File: config.mk
export PLATFORM = ihp-sg13g2
export DESIGN_NAME = hdr_frame_writer
export DESIGN_NICKNAME = d
export VERILOG_FILES = /design/src/rtl/hdr_pkg.sv /design/src/rtl/hdr_wr_fifo.sv /design/src/rtl/hdr_frame_writer.sv
export SDC_FILE = /design/constraint.sdc
export NUM_CORES = 2
export LEC_CHECK = 0
export BUFFER_PORTS_ARGS = -buffer_cell sg13g2_buf_2
export CAP_MARGIN = 20
export CORE_MARGIN = 20
export CORE_UTILIZATION = 45
export DETAILED_ROUTE_END_ITERATION = 10
export GPL_TIMING_DRIVEN = 0
export PLACE_DENSITY_LB_ADDON = 0.15
export SYNTH_ARGS = -nofsm -noshare
export SYNTH_HDL_FRONTEND = slang
export SYNTH_HIERARCHICAL = 1
export SYNTH_SLANG_ARGS = --single-unit
export TNS_END_PERCENT = 30
File: constraint.sdc
create_clock -name clk -period 1.9 [get_ports clk]
set_input_delay 0.19 -clock clk [delete_from_list [all_inputs] [get_ports clk]]
set_output_delay 0.19 -clock clk [all_outputs]
set_load 0.03 [all_outputs]
File: src/rtl/hdr_pkg.sv
// Shared definitions for the HDR frame writer.
//  - frame geometry (words per frame, pixels per 128-bit word)
//  - RGB565 field widths of a packed pixel
//  - write-path FSM state encoding
package hdr_pkg;

  localparam int unsigned FRAME_WORDS     = 38400;
  localparam int unsigned PIXELS_PER_WORD = 8;
  localparam int unsigned RGB_R_W         = 5;
  localparam int unsigned RGB_G_W         = 6;
  localparam int unsigned RGB_B_W         = 5;
  localparam int unsigned PIXEL_W         = RGB_R_W + RGB_G_W + RGB_B_W;
  localparam int unsigned WORD_W          = PIXELS_PER_WORD * PIXEL_W;

  typedef enum logic [1:0] {
    ST_IDLE      = 2'd0,
    ST_REQ       = 2'd1,
    ST_BURST     = 2'd2,
    ST_FRAME_END = 2'd3
  } wr_state_t;

endpackage

File: src/rtl/hdr_wr_fifo.sv
// Synchronous FIFO buffering tone-mapped words ahead of the SDRAM writer.
//  clk, rst : clock, synchronous active-high reset (empties the FIFO)
//  push     : write din; accepted when not full, or when a pop occurs
//             in the same cycle
//  pop      : advance the read pointer (ignored when empty)
//  din/dout : write data / head-of-FIFO data (combinational read)
//  count    : number of stored words (0..DEPTH)
//  full     : count == DEPTH
//  empty    : count == 0
module hdr_wr_fifo #(
  parameter int unsigned DEPTH = 32,
  parameter int unsigned WIDTH = 128
) (
  input  logic                       clk,
  input  logic                       rst,
  input  logic                       push,
  input  logic                       pop,
  input  logic [WIDTH-1:0]           din,
  output logic [WIDTH-1:0]           dout,
  output logic [$clog2(DEPTH):0]     count,
  output logic                       full,
  output logic                       empty
);

  localparam int unsigned AW = $clog2(DEPTH);
  localparam int unsigned CW = AW + 1;

  logic [WIDTH-1:0] mem [DEPTH];
  logic [AW-1:0]    wr_ptr;
  logic [AW-1:0]    rd_ptr;
  logic             do_push;
  logic             do_pop;

  assign full    = (count == CW'(DEPTH));
  assign empty   = (count == '0);
  assign do_pop  = pop && !empty;
  // A full FIFO still takes a word when the head leaves in the same cycle.
  assign do_push = push && (!full || do_pop);
  assign dout    = mem[rd_ptr];

  always_ff @(posedge clk) begin
    if (do_push) begin
      mem[wr_ptr] <= din;
    end
  end

  always_ff @(posedge clk) begin
    if (rst) begin
      wr_ptr <= '0;
      rd_ptr <= '0;
      count  <= '0;
    end else begin
      if (do_push) begin
        wr_ptr <= wr_ptr + AW'(1);
      end
      if (do_pop) begin
        rd_ptr <= rd_ptr + AW'(1);
      end
      case ({do_push, do_pop})
        2'b10:   count <= count + CW'(1);
        2'b01:   count <= count - CW'(1);
        default: count <= count;
      endcase
    end
  end

endmodule

File: src/rtl/hdr_frame_writer.sv
// HDR frame writer: buffers packed RGB565 words from the tone mapper and
// writes them to the SDRAM frame buffer in fixed-length bursts, alternating
// between two frame buffers so the display always scans a complete frame.
//  clk, rst       : clock, synchronous active-high reset
//  hdr_data       : 128-bit word of 8 packed pixels
//  hdr_data_valid : hdr_data strobe
//  wr_req/wr_ack  : burst request handshake; beats start the cycle after wr_ack
//  wr_addr        : burst start word address, stable while wr_req=1
//  wr_data        : registered write beat, qualified by wr_data_valid
//  frame_written  : one-cycle pulse after the last burst of a frame
//  buf_sel        : buffer being written (display reads ~buf_sel)
//  overflow       : sticky, a word was dropped on a full FIFO
// Optional build macro HDR_FRAME_WRITER_DROP_CNT_EN adds drop_cnt[15:0],
// a saturating dropped-word count cleared on reset and on frame_written.
module hdr_frame_writer
  import hdr_pkg::*;
#(
  parameter int unsigned         FIFO_DEPTH  = 32,
  parameter int unsigned         BURST_LEN   = 8,
  parameter int unsigned         FRAME_WORDS = hdr_pkg::FRAME_WORDS,
  parameter int unsigned         ADDR_W      = 22,
  parameter logic [ADDR_W-1:0]   BUF0_BASE   = 22'h000000,
  parameter logic [ADDR_W-1:0]   BUF1_BASE   = 22'h010000
) (
  input  logic               clk,
  input  logic               rst,
  input  logic [WORD_W-1:0]  hdr_data,
  input  logic               hdr_data_valid,
  output logic               wr_req,
  input  logic               wr_ack,
  output logic [ADDR_W-1:0]  wr_addr,
  output logic [WORD_W-1:0]  wr_data,
  output logic               wr_data_valid,
  output logic               frame_written,
  output logic               buf_sel,
  output logic               overflow
`ifdef HDR_FRAME_WRITER_DROP_CNT_EN
  ,
  output logic [15:0]        drop_cnt
`endif
);

  localparam int unsigned CNT_W  = $clog2(FRAME_WORDS + 1);
  localparam int unsigned BEAT_W = (BURST_LEN > 1) ? $clog2(BURST_LEN) : 1;
  localparam int unsigned FCNT_W = $clog2(FIFO_DEPTH) + 1;

  wr_state_t          state;
  wr_state_t          state_nxt;
  logic [BEAT_W-1:0]  beat;
  logic [CNT_W-1:0]   word_cnt;
  logic [CNT_W-1:0]   word_cnt_inc;
  logic               last_beat;

  logic [WORD_W-1:0]  fifo_dout;
  logic [FCNT_W-1:0]  fifo_count;
  logic               fifo_full;
  logic               fifo_empty;
  logic               fifo_pop;
  logic               drop;

  assign word_cnt_inc = word_cnt + CNT_W'(BURST_LEN);
  assign last_beat    = (beat == BEAT_W'(BURST_LEN - 1));

  // wr_data is registered, so the head is popped one cycle ahead of the
  // beat it appears on: on the wr_ack cycle and on every BURST cycle but
  // the last. That yields exactly BURST_LEN pops and beats.
  assign fifo_pop = !fifo_empty &&
                    ((state == ST_REQ && wr_ack) ||
                     (state == ST_BURST && !last_beat));

  assign drop = hdr_data_valid && fifo_full && !fifo_pop;

  hdr_wr_fifo #(
    .DEPTH (FIFO_DEPTH),
    .WIDTH (WORD_W)
  ) u_fifo (
    .clk   (clk),
    .rst   (rst),
    .push  (hdr_data_valid),
    .pop   (fifo_pop),
    .din   (hdr_data),
    .dout  (fifo_dout),
    .count (fifo_count),
    .full  (fifo_full),
    .empty (fifo_empty)
  );

  always_comb begin
    state_nxt     = state;
    wr_req        = 1'b0;
    frame_written = 1'b0;
    case (state)
      ST_IDLE: begin
        if (fifo_count >= FCNT_W'(BURST_LEN)) begin
          state_nxt = ST_REQ;
        end
      end
      ST_REQ: begin
        wr_req = 1'b1;
        if (wr_ack) begin
          state_nxt = ST_BURST;
        end
      end
      ST_BURST: begin
        if (last_beat) begin
          state_nxt = (word_cnt_inc == CNT_W'(FRAME_WORDS)) ? ST_FRAME_END : ST_IDLE;
        end
      end
      ST_FRAME_END: begin
        frame_written = 1'b1;
        state_nxt     = ST_IDLE;
      end
      default: state_nxt = ST_IDLE;
    endcase
  end

  always_ff @(posedge clk) begin
    if (rst) begin
      state         <= ST_IDLE;
      beat          <= '0;
      word_cnt      <= '0;
      buf_sel       <= 1'b0;
      wr_addr       <= BUF0_BASE;
      wr_data       <= '0;
      wr_data_valid <= 1'b0;
      overflow      <= 1'b0;
    end else begin
      state         <= state_nxt;
      wr_data_valid <= fifo_pop;
      if (fifo_pop) begin
        wr_data <= fifo_dout;
      end
      if (drop) begin
        overflow <= 1'b1;
      end
      if (state == ST_IDLE && state_nxt == ST_REQ) begin
        wr_addr <= (buf_sel ? BUF1_BASE : BUF0_BASE) + ADDR_W'(word_cnt);
      end
      if (state == ST_REQ) begin
        beat <= '0;
      end else if (state == ST_BURST) begin
        beat <= beat + BEAT_W'(1);
      end
      if (state == ST_BURST && last_beat) begin
        word_cnt <= word_cnt_inc;
      end
      if (state == ST_FRAME_END) begin
        word_cnt <= '0;
        buf_sel  <= ~buf_sel;
      end
    end
  end

`ifdef HDR_FRAME_WRITER_DROP_CNT_EN
  // The frame_written clear wins over a drop in the same cycle.
  always_ff @(posedge clk) begin
    if (rst || frame_written) begin
      drop_cnt <= '0;
    end else if (drop && drop_cnt != '1) begin
      drop_cnt <= drop_cnt + 16'd1;
    end
  end
`endif

endmodule

==> results.txt <==
Die Ht -> 943 µm
Iteration-0 DRC Markers -> 18000
TritonCTS Buffers -> 732
DR pass1 iterations -> 6
Clock Tree Root -> buf_16
Final Cycle Share -> 1.63
Vias in the first global route -> 134000
VDD IR max -> 27900 µV
Min-Delay Endpoint -> u_fifo/mem[31][116]
Failing checks -> fanout limit, setup timing
Worst hold start -> hdr_data[116]
PwrDens -> 491 nW/µm²
Clock transition at path regs -> 0.03 ns
WP data required -> 2.35 ns
Mapped Cells -> 13100
Drt drc -> 0
Area growth syn-to-layout -> 27.1%
Largest net degree at the start of global routing -> 17
Port Buf Inserts -> 149
Congestion Overflow GR -> 0
GPL Wtd Cong -> 0.534
Max-slew violations -> 0
GR Layer Usage Metal4 -> 0.0544
Maxcap violations -> 0
Clock Sinks -> 4280
Placed wire-length estimate -> 1190000 µm
All-Layer GR Usage -> 0.206
Max-fanout violation count -> 23
CP Max Fanout -> 8
Vias per std cell -> 7.11
Share of the synthesized area in the top cell type -> 0.571
Initial antenna violation count -> 155
DIE AREA -> 890000 µm²
Gr busiest metal -> Metal2
Tapcell count -> 0
Core area -> 812000 µm²
Setup violations, final -> 4257
Worst Setup Start Kind -> flip-flop
Wire per inst -> 73.2 µm
Slew HR -> 0.598
Register area share after synthesis -> 0.571
Final instance area -> 467000 µm²
Flop-to-flop setup slack -> -1.20 ns
DIE WIDTH -> 943 µm
HP Class -> input pin to flip-flop
Worst clock skew -> 0.0288 ns
Hold Path Stages -> 3
Final TNS setup -> -3295.82 ns
CP Class -> flip-flop to flip-flop
RSZ-0062 raised after global routing -> true
Largest cells by area after synthesis -> dfrbpq_1 (57%), mux2_1 (22%), mux4_1 (8.9%)
Setup ws final -> -1.20 ns
Initial Util -> 0.452
Pleak -> 25.7 µW
Boundary Pins -> 287
R2R Path End -> wr_data[64]
Status -> complete, but fails checks
Routed wire length -> 1490000 µm
Layout cell share with drive strength beyond 1 -> 0.145
Cell taking the most area after synthesis -> dfrbpq_1
FF-to-FF path depth -> 12
Slew @ Worst Pin -> 1.01 ns
Placed Area -> 412000 µm²
DR vias -> 144000
Clock Latency Late Sink -> 0.59 ns
CTS Buffer Depth -> 5
Crit path DAT -> 3.55 ns
Most used DFF post-synth -> dfrbpq_1
Synth unique cells -> 45
Crit. End Element -> flip-flop
Endpoints failing hold -> 0
Fmax achieved -> 323 MHz
Tmin final -> 3.10 ns
Mapped Area -> 367000 µm²
GR Layer Usage Metal3 -> 0.342
Ys Warns -> 4
Post-DRT Antenna Nets -> 0
Avg Cell Area, Syn -> 28.0 µm²
Grt Metal2 use -> 0.421
H-tree levels -> 7
Layout Nets -> 20300
CTS tree -> built
First-pass GRT wire length -> 1810000 µm
Num rows -> 238
Seq cells post-synth -> 4280
## report_power, final
group | internal, µW | switching (µW)
combinational | 5600 | 5210
clock | 57800 | 30400
sequential | 129000 | 1730
total | 192000 | 37300
## layout by cell type, fill, tap and decap left out, types with 8 or more instances in the layout
cell type      synthesis  final
nor4_1                89     70
tielo                  1      8
xnor2_1               13     13
nor4_2                 1     20
nand2_2               20     36
nand4_1               52     52
nand3_1               83     83
nand2_1               81     65
buf_2                265    550
and3_1                19     19
a21oi_1               42     42
nor2_2                 6     16
buf_1                618   1268
and2_1                17     12
a22oi_1              300    300
nor2b_2                3     31
o21ai_1              449    449
nor2_1               129    119
mux4_1               858    858
buf_8                235    675
inv_1                 15     12
dlygate4sd3_1          0    188
a221oi_1              24     24
nor3_1                12      9
nor3_2                 7     10
nand2b_1             430    427
tiehi                  2   4280
mux2_1              4357   4357
antennanp              0    163
dfrbpq_1            4280   4274
or2_1                 17     17
nor2b_1              277    249
buf_16               244   1206
buf_4                158    352
## Yosys cell counts, types with 2 or more instances
cell	number
a21o_1	3
a21oi_1	42
buf_8	235
nand4_1	52
xnor2_1	13
nand3_1	83
or3_1	3
a221oi_1	24
buf_16	244
nor3_1	12
nand2_2	20
nor2b_2	3
a22oi_1	300
nand2_1	81
nor4_1	89
inv_1	15
nor3_2	7
nand2b_1	430
tiehi	2
or2_1	17
xor2_1	7
nor2_2	6
o21ai_1	449
nand3b_1	4
nor2_1	129
mux4_1	858
and3_2	2
mux2_1	4357
buf_4	158
buf_1	618
and4_1	2
dfrbpq_1	4280
nor2b_1	277
and3_1	19
and2_1	17
nand2b_2	3
buf_2	265
inv_2	2
## stage by stage
stage	power, µW	hold WS [ns]	instances	util	setup slack [ns]
detailed placement	141000	0.278	18900	0.508	-3.78
global placement	140000	0.286	17600	0.492	-2.43
CTS	228000	0.000244	19900	0.559	-1.65
global route	232000	0.0160	20200	0.574	-1.18
floorplan	138000	0.281	17400	-	-0.0501
finish	229000	0.232	20300	0.575	-1.20
## layer usage
metal,part of all wire,wire length [µm]
Metal5,0.026,39200
Metal4,0.12,173000
Metal3,0.45,668000
Metal2,0.41,605000
## worst max path at each step
stage,startpoint,to,slack (ns),cells past startpoint
after floorplan,state[1],u_fifo/mem[16][100],-0.05,19
after global placement,flip-flop,wr_data[127],-2.43,9
after detailed placement,state[1],u_fifo/mem[18][122],-3.78,26
after CTS,flip-flop,wr_data[86],-1.65,15
after global routing,state[1],u_fifo/mem[17][116],-1.18,27
final,flip-flop,wr_data[64],-1.20,12
## sequential cells by signal, summed over array words and instances (netlist names), named ones only
signal and flops:
word_cnt 13, wr_data_valid 1, wr_addr 14, buf_sel 1, wr_data 128, u_fifo/mem 4096, beat 3, u_fifo/wr_ptr 5
state 2, u_fifo/rd_ptr 5, u_fifo/count 6, overflow 1
## cell families after synthesis
logic type	synth area share
buffers and inverters	0.0705
XOR/XNOR	0.000790
multiplexers	0.304
other	0.0000593
AO/OA/AOI/OAI	0.0220
flip-flops	0.571
AND/OR/NAND/NOR	0.0315
## worst max-delay path: stages (launching register included)
cell	delay, ns
dfrbpq_2	0.20
buf_8	0.09
buf_8	0.07
buf_8	0.07
buf_2	0.16
buf_2	0.27
buf_2	0.27
buf_1	0.77
mux4_1	0.24
o21ai_1	0.07
nor4_1	0.22
nor2b_2	0.36
mux2_1	0.16
## area by class of cell
type	instances	area [µm²]
flip-flops and latches	4280	210000
tie cells	4288	31100
repair buffers	1978	29600
clock buffers	755	34200
fillers	38900	345000
inverters	17	140
plain buffers	1506	29200
diodes	163	887
multi-input cells	7315	132000
## timing repair
item	CTS	global route
gates cloned	0	0
setup endpoints to repair	4262	4255
pin swaps	25	65
hold endpoints to repair	3611	1
gates resized for setup	1001	1156
setup buffers	63	249
hold buffers	187	1
Note: power is estimated with default switching activity, not from simulation.
